===== src/rtl/led_sequencer.sv =====
// led_sequencer: programmable-rate LED pattern generator (shift, bounce, blink, count).
// Build with LED_PWM_EN defined to add a pwm_duty brightness input that gates the LED drive.
module led_sequencer #(
  parameter int LED_NUM   = 8,
  parameter int DIV_W     = 24,
  parameter bit MSB_FIRST = 1'b1
) (
  input  logic               sys_clk,
  input  logic               sys_rst_n,
  input  logic               enable,
  input  logic [1:0]         mode,
  input  logic [DIV_W-1:0]   div_val,
`ifdef LED_PWM_EN
  input  logic [7:0]         pwm_duty,
`endif
  output logic [LED_NUM-1:0] LED,
  output logic               tick,
  output logic               wrap
);

  // state (mode_q) | meaning
  // M_SHIFT        | one-hot walks position 0 -> LED_NUM-1, then restarts at 0
  // M_BOUNCE       | one-hot walks up to LED_NUM-1 and back down to 0
  // M_BLINK        | all LEDs toggle between on and off
  // M_COUNT        | LED shows a binary counter
  typedef enum logic [1:0] {
    M_SHIFT  = 2'd0,
    M_BOUNCE = 2'd1,
    M_BLINK  = 2'd2,
    M_COUNT  = 2'd3
  } mode_e;

  localparam int POS_W = (LED_NUM > 1) ? $clog2(LED_NUM) : 1;
  localparam logic [POS_W-1:0] POS_LAST = POS_W'(LED_NUM - 1);

  mode_e              mode_q, mode_d, mode_in;
  logic [DIV_W-1:0]   pre_q, pre_d, period_m1;
  logic [POS_W-1:0]   pos_q, pos_d;
  logic               dir_q, dir_d;
  logic               phase_q, phase_d;
  logic               shown_q, shown_d;
  logic [LED_NUM-1:0] cnt_q, cnt_d;
  logic [LED_NUM-1:0] pat_q, pat_d, onehot;
  logic               tick_int, wrap_d;

  assign mode_in   = mode_e'(mode);
  assign period_m1 = (div_val == '0) ? '0 : div_val - DIV_W'(1);
  assign tick_int  = enable && (pre_q == period_m1);

  // shown_q marks that the current position is already on the LEDs; the first
  // tick after reset displays step 0 instead of advancing past it.
  always_comb begin
    pre_d   = pre_q;
    mode_d  = mode_q;
    pos_d   = pos_q;
    dir_d   = dir_q;
    phase_d = phase_q;
    shown_d = shown_q;
    cnt_d   = cnt_q;
    wrap_d  = 1'b0;
    if (enable) pre_d = tick_int ? '0 : pre_q + DIV_W'(1);
    if (tick_int) begin
      shown_d = 1'b1;
      if (mode_in != mode_q) begin
        mode_d  = mode_in;
        pos_d   = '0;
        dir_d   = 1'b0;
        phase_d = 1'b1;
        cnt_d   = '0;
      end else if (shown_q) begin
        unique case (mode_q)
          M_SHIFT: begin
            pos_d  = (pos_q == POS_LAST) ? '0 : pos_q + POS_W'(1);
            wrap_d = (pos_q == POS_LAST);
          end
          M_BOUNCE: begin
            if (!dir_q) begin
              if (pos_q == POS_LAST) begin
                pos_d = pos_q - POS_W'(1);
                dir_d = 1'b1;
              end else begin
                pos_d = pos_q + POS_W'(1);
              end
            end else begin
              if (pos_q == '0) begin
                pos_d = pos_q + POS_W'(1);
                dir_d = 1'b0;
              end else begin
                pos_d = pos_q - POS_W'(1);
              end
            end
            wrap_d = (pos_d == '0);
          end
          M_BLINK: begin
            phase_d = ~phase_q;
            wrap_d  = ~phase_q;
          end
          M_COUNT: begin
            cnt_d  = cnt_q + LED_NUM'(1);
            wrap_d = (cnt_q == '1);
          end
        endcase
      end
    end
  end

  always_comb begin
    onehot = '0;
    for (int i = 0; i < LED_NUM; i++)
      onehot[i] = ((MSB_FIRST ? (LED_NUM - 1 - i) : i) == int'(pos_d));
  end

  always_comb begin
    pat_d = pat_q;
    if (tick_int) begin
      unique case (mode_d)
        M_SHIFT, M_BOUNCE: pat_d = onehot;
        M_BLINK:           pat_d = {LED_NUM{phase_d}};
        M_COUNT:           pat_d = cnt_d;
      endcase
    end
  end

  always_ff @(posedge sys_clk or negedge sys_rst_n) begin
    if (!sys_rst_n) begin
      pre_q   <= '0;
      mode_q  <= M_SHIFT;
      pos_q   <= '0;
      dir_q   <= 1'b0;
      phase_q <= 1'b1;
      shown_q <= 1'b0;
      cnt_q   <= '0;
      pat_q   <= '0;
      tick    <= 1'b0;
      wrap    <= 1'b0;
    end else begin
      pre_q   <= pre_d;
      mode_q  <= mode_d;
      pos_q   <= pos_d;
      dir_q   <= dir_d;
      phase_q <= phase_d;
      shown_q <= shown_d;
      cnt_q   <= cnt_d;
      pat_q   <= pat_d;
      tick    <= tick_int;
      wrap    <= wrap_d;
    end
  end

`ifdef LED_PWM_EN
  // 255-step period so that duty 255 is fully on and duty 0 fully off.
  logic [7:0]         pwm_cnt;
  logic [LED_NUM-1:0] led_q;

  always_ff @(posedge sys_clk or negedge sys_rst_n) begin
    if (!sys_rst_n) begin
      pwm_cnt <= '0;
      led_q   <= '0;
    end else begin
      pwm_cnt <= (pwm_cnt == 8'd254) ? '0 : pwm_cnt + 8'd1;
      led_q   <= pat_d & {LED_NUM{pwm_cnt < pwm_duty}};
    end
  end

  assign LED = led_q;
`else
  assign LED = pat_q;
`endif

endmodule


===== config.mk =====
export PLATFORM = ihp-sg13g2
export DESIGN_NAME = led_sequencer
export DESIGN_NICKNAME = d
export VERILOG_FILES = /design/src/rtl/led_sequencer.sv
export SDC_FILE = /design/constraint.sdc
export NUM_CORES = 1
export LEC_CHECK = 0
export BUFFER_PORTS_ARGS = -buffer_cell sg13g2_buf_2
export CELL_PAD_IN_SITES_DETAIL_PLACEMENT = 2
export CELL_PAD_IN_SITES_GLOBAL_PLACEMENT = 2
export CORE_UTILIZATION = 43
export CTS_CLUSTER_SIZE = 5
export DETAILED_ROUTE_END_ITERATION = 7
export GPL_ROUTABILITY_DRIVEN = 1
export HOLD_SLACK_MARGIN = 0.12
export PLACE_DENSITY_LB_ADDON = 0.1
export SYNTH_ARGS = -nofsm -noshare
export SYNTH_HDL_FRONTEND = slang
export SYNTH_SLANG_ARGS = --single-unit

===== constraint.sdc =====
create_clock -name sys_clk -period 5.8 [get_ports sys_clk]
set_clock_uncertainty 0.15 [all_clocks]
set_input_delay 0.58 -clock sys_clk [delete_from_list [all_inputs] [get_ports sys_clk]]
set_output_delay 0.58 -clock sys_clk [all_outputs]
set_load 0.03 [all_outputs]

==> key figures, run 1 <==
Critical path
  • Worst Path Required: 5.77 ns
  • CP max FO: 8
  • WS Path Type: input pin to register
  • Worst setup SP type: input pin
  • Worst EP arrival: 3.50 ns
  • CP endpoint kind: register

Timing
  • Max-slew violations: 0
  • Fin crit period: 3.53 ns
  • Max-fanout violation count: 0
  • Actual slew at the worst max-slew pin: 0.456 ns
  • Slew headroom: 81.8%
  • Final setup viols: 0
  • Max Freq: 283 MHz
  • Sum Neg Setup Slack: 0 ns
  • Final critical-path share of the clock period: 60.8%
  • RSZ-0062 raised after global routing: false
  • Final Hold Violating Endpoints: 0

Detailed routing
  • Vias per cell: 6.90
  • DRT antenna net count: 0
  • 1st-pass router iterations: 4
  • Drt wl/cell: 31.5 um
  • DRT iter0 DRCs: 173
  • Residual DRC count: 0
  • Routed vias: 4282
  • Total Wirelength: 19600 um

Clocking
  • Post-cts gate resize count: 0
  • CTS tree: built
  • CTS Buf Count: 9
  • # clock sinks: 50
  • Clock Tree Buf Depth: 2
  • Number of setup buffers added after CTS: 0
  • Hold-fix buffers, CTS: 0
  • Worst-path clk slew: 0.05 ns
  • H-Tree Depth: 3
  • Root Buffer: buf_4
  • Clk Latency, worst-skew pair: 0.25 ns

Floorplanning
  • Core area: 18700 um^2
  • Tap Cells: 0
  • Starting density of the core: 43.7%
  • Die height: 173 um
  • Die X: 173 um
  • Cell row count: 36
  • Die area: 29800 um^2
  • IO Count: 39

Power and ir drop
  • P_int: 602 uW
  • Static Leak: 658 nW
  • Pwr per Cell Area: 96.3 nW/um^2
  • Reg power frac: 65.2%
  • P_sw: 187 uW
  • Maximum vdd drop: 1.16 mV
  • Clock power share: 18.0%
  • Comb power frac: 16.7%
  • Net Sw Frac: 23.7%

Cells and area
  • Non-Filler Instances: 621
  • Fraction of final layout cells sized beyond drive strength 1: 10.3%
  • Post-layout nets: 646
  • Syn-to-layout area delta: 0.534%
  • Ant. Diodes: 0
  • Fillers: 1311

Placed design
  • IO Port Bufs: 38
  • Post-placement cell count: 606
  • HPWL after DPL: 16000 um
  • Placer Congestion: 0.505

Synth
  • Avg Inst Size Synth: 13.9 um^2
  • Syn Inst Count: 588
  • Primary FF master, synth: dfrbpq_1
  • Area leader, netlist: dfrbpq_1
  • Count leader, synth: nor2_1
  • Synthesized Nets: 617
  • Seq/Total Area, Yosys: 30.0%
  • Yosys warns: 1
  • Post-Syn Area: 8160 um^2
  • Yosys cell types: 37
  • Synth top area share: 30.0%
  • FF+latch count, synth: 50
  • Top post-synthesis cells by area: dfrbpq_1, nor2_1, xnor2_1
  • Most frequent cells after synthesis: nor2_1, dfrbpq_1, o21ai_1

Run
  • MaxCap Viol Count: 0

Global routing
  • Largest net degree at the start of global routing: 9
  • Initial antenna violation count: 0
  • Global-route wire length before repair: 31300 um
  • Tot GR Track Use: 9.17%
  • Remaining Overflow, GRT: 0
  • Vias in the first global route: 4713

Worst hold path
  • Worst min-delay path class: register to register

Outcome
  • Outcome: completed
state kept, by name, indices dropped and copies added, names as in the netlist:
name     cells
pre_q       24
LED          8
cnt_q        8
pos_q        3
mode_q       2
dir_q        1
phase_q      1
shown_q      1
tick         1
wrap         1
worst paths after layout:
| check | from | endpoint | slack, ns | cells after the start |
|---|---|---|---|---|
| min | LED[4]$_DFFE_PN0P_ | LED[4]$_DFFE_PN0P_ | 0.15 | 2 |
| min reg2reg | LED[4]$_DFFE_PN0P_ | LED[4]$_DFFE_PN0P_ | 0.15 | 2 |
| max reg2reg | pre_q[20]$_DFFE_PN0P_ | LED[3]$_DFFE_PN0P_ | 3.17 | 11 |
| max in group asynchronous | sys_rst_n | shown_q$_DFFE_PN0P_ | 4.54 | 3 |
| min in group asynchronous | sys_rst_n | LED[1]$_DFFE_PN0P_ | 0.41 | 1 |
| max | div_val[5] | LED[3]$_DFFE_PN0P_ | 2.27 | 13 |
cell type report:
class | count | area [um^2] | area share [%]
multi-input combinational | 459 | 4860 | 59.3
timing repair buffer | 72 | 591 | 7.21
inverter | 25 | 136 | 1.66
clock buffer | 9 | 131 | 1.59
clock inverter | 6 | 32.7 | 0.398
sequential | 50 | 2450 | 29.9
kinds of logic (layout without fill, tap and decap cells):
family                    count (synthesis)  in the layout  share of synthesized area (%)
and+or+nand+nor                         286            286                           33.9
AOI/OAI and AO/OA                       110            110                           13.8
buffers and inverters                    79            112                           10.4
DFF                                      50             50                           30.0
xor gates and xnor gates                 47             47                           8.36
muxes                                    16             16                           3.56
routing by layer:
metal | wire length (um) | vias to the layer above | GRT usage (%)
Metal1 | - | 2161 | -
Metal2 | 10200 | 2052 | 22.4
Metal3 | 8960 | 67 | 15.0
Metal4 | 344 | 2 | 0.0767
Metal5 | 8 | - | 0
power groups by stage:
stage               Clock [mW]  Combinational [mW]  Sequential [mW]
global route             0.158               0.149            0.518
floorplan                    0               0.115            0.498
global placement             0               0.127            0.521
finish                   0.143               0.132            0.515
detailed placement           0               0.132            0.523
CTS                      0.146               0.132            0.515
through the flow:
stage	utilization [%]	instance area, um^2	hold slack [ns]	power [mW]	setup slack [ns]
2_1_floorplan	-	8160	0.146	0.613	3.05
3_3_place_gp	43.0	8040	0.132	0.648	2.23
3_5_place_dp	43.0	8040	0.139	0.654	2.05
4_1_cts	43.9	8200	0.154	0.793	2.30
5_1_grt	43.9	8200	0.170	0.826	2.05
6_report	43.9	8200	0.149	0.790	2.27
cells in the final DEF, fill, tap and decap left out, drive strengths merged:
master and count:
a21oi 32, nor2 68, inv 31, buf 81, and2 12, xor2 18
mux2 16, nand2b 18, nand2 33, o21ai 46, or4 9, and4 8
a21o 15, nor3 26, xnor2 29, or2 10, or3 5, dfrbpq 50
nor4 21, and3 9, nand3b 5, a22oi 6, nand3 31, nor2b 8
a221oi 11, nand4 23
worst max-delay path: stages:
cell      delay, ns
buf_2          0.09
nor4_2         0.31
nand4_1        0.50
buf_1          0.22
o21ai_1        0.20
a21oi_1        0.13
nor4_1         0.19
nand4_1        0.22
nor3_1         0.34
buf_1          0.24
mux2_1         0.25
a221oi_1       0.17
a21oi_1        0.07
(Power assumes the default switching activity.)
==> run 2: changes to the inputs <==
CORE_UTILIZATION = 40   (was 43)
clock period = 3.56 ns   (was 5.8 ns; I/O delays follow)
==> key figures, run 2 (synthesis results as in run 1) <==
Timing
  • Fin crit period: 3.07 ns
  • Slew headroom: 84.3% (+2.5 points)
  • Actual slew at the worst max-slew pin: 0.394 ns (-0.0623 ns)
  • Final Hold Violating Endpoints: 0 (unchanged)
  • Sum Neg Setup Slack: 0 ns (unchanged)
  • Max-slew violations: 0 (unchanged)
  • RSZ-0062 raised after global routing: false
  • Final setup margin: 0.486 ns (-1.79 ns)
  • Final setup viols: 0 (unchanged)
  • Max Freq: 325 MHz
  • Final critical-path share of the clock period: 86.4%
  • Max-fanout violation count: 0 (unchanged)

Critical path
  • WS Path Type: input pin to register
  • Worst Path Required: 3.46 ns (-2.31 ns)
  • Worst setup SP type: input pin
  • Top Family by Delay on Critical Path: simple AND/OR/NAND/NOR gates
  • CP max-delay cell: nand3_1
  • CP endpoint kind: register
  • Reg2reg setup slack: 1.10 ns (-2.07 ns)
  • Crit path buf inv count: 3 (unchanged)
  • Worst-path cell chain: buf_2, buf_1, nor4_1, nand3_1, nor2_2, o21ai_1, nor4_1, nand4_1, nor3_1, buf_1, mux2_1, a221oi_1, a21oi_1
  • CP max FO: 8 (unchanged)
  • Max incr delay on CP: 0.35 ns (-0.15 ns)
  • Worst EP arrival: 2.98 ns (-0.52 ns)

Run
  • MaxCap Viol Count: 0 (unchanged)

Power and ir drop
  • Pwr per Cell Area: 169 nW/um^2 (+75%)
  • Static Leak: 731 nW (+11%)
  • Maximum vdd drop: 3.02 mV (+160%)

Placed design
  • DP Area: 8080 um^2 (+0.45%)
  • Post-Place Setup Slack: 0.323 ns (-1.73 ns)
  • Placer Congestion: 0.472 (-6.6%)
  • HPWL after DPL: 16400 um (+2.7%)
  • Post-placement cell count: 611 (+0.83%)
  • IO Port Bufs: 38 (unchanged)

Cells and area
  • Design Area, Final: 8320 um^2 (+1.4%)
  • Ant. Diodes: 0 (unchanged)
  • Biggest register: pre_q
  • Post-layout nets: 651 (+0.77%)
  • Max reg flops: 24 (unchanged)
  • Most frequent cells in the layout: nor2_1, dfrbpq_1, o21ai_1
  • Fraction of final layout cells sized beyond drive strength 1: 10.2% (-0.082 points)
  • Most common cell after layout, fill and taps aside: nor2_1
  • Syn-to-layout area delta: 1.98%
  • Fillers: 1418 (+8.2%)
  • Non-Filler Instances: 626 (+0.81%)

Clocking
  • Hold-fix buffers, CTS: 0 (unchanged)
  • Number of setup buffers added after CTS: 0 (unchanged)
  • CTS Buf Count: 9 (unchanged)
  • Worst-path clk slew: 0.03 ns (-0.02 ns)
  • # clock sinks: 50 (unchanged)
  • Clk Latency, worst-skew pair: 0.18 ns (-0.07 ns)
  • Post-cts gate resize count: 0 (unchanged)
  • H-Tree Depth: 3 (unchanged)
  • Root Buffer: buf_8
  • Clock Tree Buf Depth: 2 (unchanged)
  • CTS tree: built

Global routing
  • Initial antenna violation count: 0 (unchanged)
  • Global Route Metal3 Usage: 14.2% (-0.77 points)
  • GRT busiest layer: Metal2
  • Tot GR Track Use: 8.80% (-0.37 points)
  • Global-route wire length before repair: 32100 um (+2.3%)
  • Remaining Overflow, GRT: 0 (unchanged)
  • Vias in the first global route: 4739 (+0.55%)
  • Largest net degree at the start of global routing: 9 (unchanged)
  • Metal4 Use GR: 0% (-0.077 points)
  • Metal2 usage: 21.8% (-0.64 points)

Detailed routing
  • Residual DRC count: 0 (unchanged)
  • Routed vias: 4231 (-1.2%)
  • Vias per cell: 6.76 (-2.0%)
  • 1st-pass router iterations: 4 (unchanged)
  • Total Wirelength: 20100 um (+2.6%)
  • DRT antenna net count: 0 (unchanged)
  • Drt wl/cell: 32.1 um (+1.8%)
  • DRT iter0 DRCs: 195 (+13%)

Floorplanning
  • Core area: 19900 um^2 (+6.7%)
  • Die area: 31600 um^2 (+6.0%)
  • Starting density of the core: 40.9% (-2.8 points)
  • Die X: 178 um (+2.9%)
  • Die height: 178 um (+2.9%)
  • IO Count: 39 (unchanged)
  • Tap Cells: 0 (unchanged)
  • Cell row count: 37 (+2.8%)

Outcome
  • Outcome: completed

Worst hold path
  • Worst min-delay path class: register to register
==> run 2: changes by cell type in the layout (fill, tap and decap cells not counted), sizes merged <==
cell | before | now
buf | 81 | 86
==> run 2: worst paths after layout <==
path / from / to / cells past startpoint
worst min-delay path: LED[0]$_DFFE_PN0P_ / LED[0]$_DFFE_PN0P_ / 2
min in group asynchronous: sys_rst_n / cnt_q[3]$_DFF_PN0_ / 1
worst max-delay path: div_val[17] / LED[7]$_DFFE_PN0P_ / 13
worst max register to register: pre_q[20]$_DFFE_PN0P_ / LED[7]$_DFFE_PN0P_ / 11
max in group asynchronous: sys_rst_n / pre_q[19]$_DFFE_PN0P_ / 4
worst min register to register: LED[0]$_DFFE_PN0P_ / LED[0]$_DFFE_PN0P_ / 2
==> run 2: layout make-up <==
| type | instances | area, um^2 | area share [%] |
|---|---|---|---|
| Clock buffer | 9 | 212 | 2.55 |
| Timing Repair Buffer | 77 | 628 | 7.54 |
| Clock inverter | 6 | 32.7 | 0.392 |
| Inverter | 25 | 136 | 1.64 |
| Multi-Input combinational cell | 459 | 4860 | 58.4 |
| Sequential cell | 50 | 2450 | 29.4 |
==> run 2: power breakdown <==
group / internal, mW / switching [mW]
Sequential: 0.793 / 0.0511
Clock: 0.191 / 0.151
Combinational: 0.0932 / 0.123
Total: 1.08 / 0.325
==> run 2: worst reg2reg max path, stage by stage (launching register included) <==
cell and delay [ns]:
dfrbpq_1 0.24, nand2b_1 0.13, o21ai_1 0.09, o21ai_1 0.18
nand4_1 0.15, nor4_1 0.24, nand4_1 0.27, nor3_1 0.14
buf_1 0.19, mux2_1 0.26, a221oi_1 0.22, a21oi_1 0.07
==> run 2: per-layer routing <==
metal,part of all wire [%],wire [um]
Metal5,0.035,7
Metal3,46,9160
Metal2,54,10800
Metal4,0.78,157
==> run 2: stage by stage <==
| step | util [%] | power (mW) | hold slack (ns) |
|---|---|---|---|
| after CTS | 41.7 | 1.41 | 0.151 |
| after global placement | 40.5 | 1.06 | 0.131 |
| after global routing | 41.7 | 1.47 | 0.164 |
| after floorplan | - | 0.998 | 0.146 |
| after detailed placement | 40.5 | 1.07 | 0.142 |
| final | 41.7 | 1.40 | 0.146 |
==> run 3: changes to the inputs <==
CELL_PAD_IN_SITES_DETAIL_PLACEMENT = not set   (was 2)
CELL_PAD_IN_SITES_GLOBAL_PLACEMENT = not set   (was 2)
CORE_UTILIZATION = 45   (was 40)
CTS_CLUSTER_DIAMETER = 60   (was not set)
PLACE_DENSITY_LB_ADDON = not set   (was 0.1)
==> key figures, run 3 (synthesis results as in run 1) <==
Detailed routing
  • DRT iter0 DRCs: 243 (+25%)
  • Drt wl/cell: 25.9 um (-19%)
  • Residual DRC count: 0 (unchanged)
  • DRT antenna net count: 0 (unchanged)
  • 1st-pass router iterations: 5 (+1)
  • Vias per cell: 6.89 (+2.0%)
  • Routed vias: 4301 (+1.7%)
  • Total Wirelength: 16200 um (-19%)

Timing
  • Sum Neg Setup Slack: 0 ns (unchanged)
  • Slew headroom: 83.4% (-0.89 points)
  • Final Hold Violating Endpoints: 0 (unchanged)
  • Max-slew violations: 0 (unchanged)
  • Final critical-path share of the clock period: 85.4% (-0.99 points)
  • Max Freq: 329 MHz (+1.2%)
  • Final setup viols: 0 (unchanged)
  • RSZ-0062 raised after global routing: false
  • Fin crit period: 3.04 ns (-0.0352 ns)
  • Max-fanout violation count: 0 (unchanged)
  • Actual slew at the worst max-slew pin: 0.416 ns (+0.0223 ns)

Critical path
  • Worst setup SP type: input pin
  • Worst-path cell chain: buf_2, nor4_2, nand4_1, buf_1, nor4_1, mux2_1, xnor2_1, nand3_1, nor4_2, nand2b_1, a21oi_1, a21oi_1
  • Worst Path Required: 3.53 ns (+0.07 ns)
  • CP max FO: 8 (unchanged)
  • CP endpoint kind: register
  • Worst EP arrival: 3.01 ns (+0.03 ns)
  • Levels on crit path: 12 (-1)
  • Top Family by Delay on Critical Path: simple AND/OR/NAND/NOR gates
  • Max incr delay on CP: 0.41 ns (+0.06 ns)
  • Crit path buf inv count: 2 (-1)
  • WS Path Type: input pin to register
  • CP max-delay cell: nand4_1
  • R2R cell count: 11 (unchanged)

Cells and area
  • Post-layout nets: 649 (-0.31%)
  • Fin util: 46.4% (+4.7 points)
  • Biggest register: pre_q
  • Syn-to-layout area delta: 0.801%
  • Non-Filler Instances: 624 (-0.32%)
  • Ant. Diodes: 0 (unchanged)
  • Most frequent cells in the layout: nor2_1, dfrbpq_1, o21ai_1
  • Most common cell after layout, fill and taps aside: nor2_1
  • Max reg flops: 24 (unchanged)
  • Fraction of final layout cells sized beyond drive strength 1: 10.3% (+0.033 points)

Clocking
  • CTS Buf Count: 9 (unchanged)
  • Post-cts gate resize count: 0 (unchanged)
  • Worst-path clk slew: 0.05 ns (+0.02 ns)
  • Number of setup buffers added after CTS: 0 (unchanged)
  • CTS tree: built
  • Clk Latency, worst-skew pair: 0.24 ns (+0.06 ns)
  • # clock sinks: 50 (unchanged)
  • Root Buffer: buf_4
  • Clock Tree Buf Depth: 2 (unchanged)
  • Hold-fix buffers, CTS: 0 (unchanged)
  • H-Tree Depth: 3 (unchanged)

Placed design
  • Placer Congestion: 0.506 (+7.3%)
  • HPWL after DPL: 13100 um (-21%)
  • IO Port Bufs: 38 (unchanged)
  • Post-placement cell count: 609 (-0.33%)

Outcome
  • Outcome: completed

Power and ir drop
  • Static Leak: 615 nW (-16%)
  • Pwr per Cell Area: 155 nW/um^2 (-8.2%)
  • Maximum vdd drop: 2.61 mV (-14%)

Floorplanning
  • Die X: 170 um (-4.6%)
  • Die area: 28800 um^2 (-9.0%)
  • Cell row count: 35 (-5.4%)
  • Tap Cells: 0 (unchanged)
  • Core area: 17700 um^2 (-11%)
  • Die height: 170 um (-4.6%)
  • IO Count: 39 (unchanged)
  • Starting density of the core: 46.1% (+5.1 points)

Global routing
  • Global-route wire length before repair: 26700 um (-17%)
  • Tot GR Track Use: 7.83% (-0.97 points)
  • Vias in the first global route: 4237 (-11%)
  • Initial antenna violation count: 0 (unchanged)
  • Largest net degree at the start of global routing: 9 (unchanged)
  • Remaining Overflow, GRT: 0 (unchanged)

Run
  • MaxCap Viol Count: 0 (unchanged)

Worst hold path
  • Hold depth: 2 (unchanged)
  • Worst min-delay path class: register to register
run 3: layout make-up:
class                   instances  area (um^2)
inverters                      25          136
repair buffers                 75          613
multi-input cells             459         4860
clock inverters                 6         32.7
fillers                      1121         9490
flip-flops and latches         50         2450
clock buffers                   9          131
run 3: worst min-delay path, cell delays in order, from the launching register on:
cell,delay [ns]
dfrbpq_1,0.19
inv_1,0.04
a21oi_1,0.05
run 3: stage by stage:
step / total power [mW] / hold slack, ns / instance area [um^2] / setup WS, ns
6_report: 1.27 / 0.149 / 8220 / 0.521
5_1_grt: 1.33 / 0.162 / 8220 / 0.249
4_1_cts: 1.28 / 0.149 / 8220 / 0.558
3_5_place_dp: 1.05 / 0.133 / 8060 / 0.297
3_3_place_gp: 1.05 / 0.131 / 8060 / 0.376
2_1_floorplan: 0.998 / 0.146 / 8160 / 1.03
run 3: power breakdown:
group / switching (mW) / internal [mW] / total, mW
logic: 0.114 / 0.0930 / 0.207
clock network: 0.131 / 0.0984 / 0.230
registers: 0.0469 / 0.789 / 0.836
total: 0.292 / 0.981 / 1.27
run 3: worst paths after layout:
check	slack (ns)	startpoint	end
max reg2reg	1.18	pre_q[9]$_DFFE_PN0P_	LED[1]$_DFFE_PN0P_
max	0.52	div_val[5]	LED[1]$_DFFE_PN0P_
min reg2reg	0.15	LED[0]$_DFFE_PN0P_	LED[0]$_DFFE_PN0P_
min in group asynchronous	0.20	sys_rst_n	pre_q[16]$_DFFE_PN0P_
max in group asynchronous	2.34	sys_rst_n	LED[2]$_DFFE_PN0P_
min	0.15	LED[0]$_DFFE_PN0P_	LED[0]$_DFFE_PN0P_
run 3: metal layers:
metal   up-vias  track usage, %  part of all wire [%]  wire length [um]
Metal1     2172               -                     -                 -
Metal4        0               0                   4.2               685
Metal2     1992            19.4                    50              8120
Metal5        -               0                     0                 0
Metal3      137            12.6                    46              7380
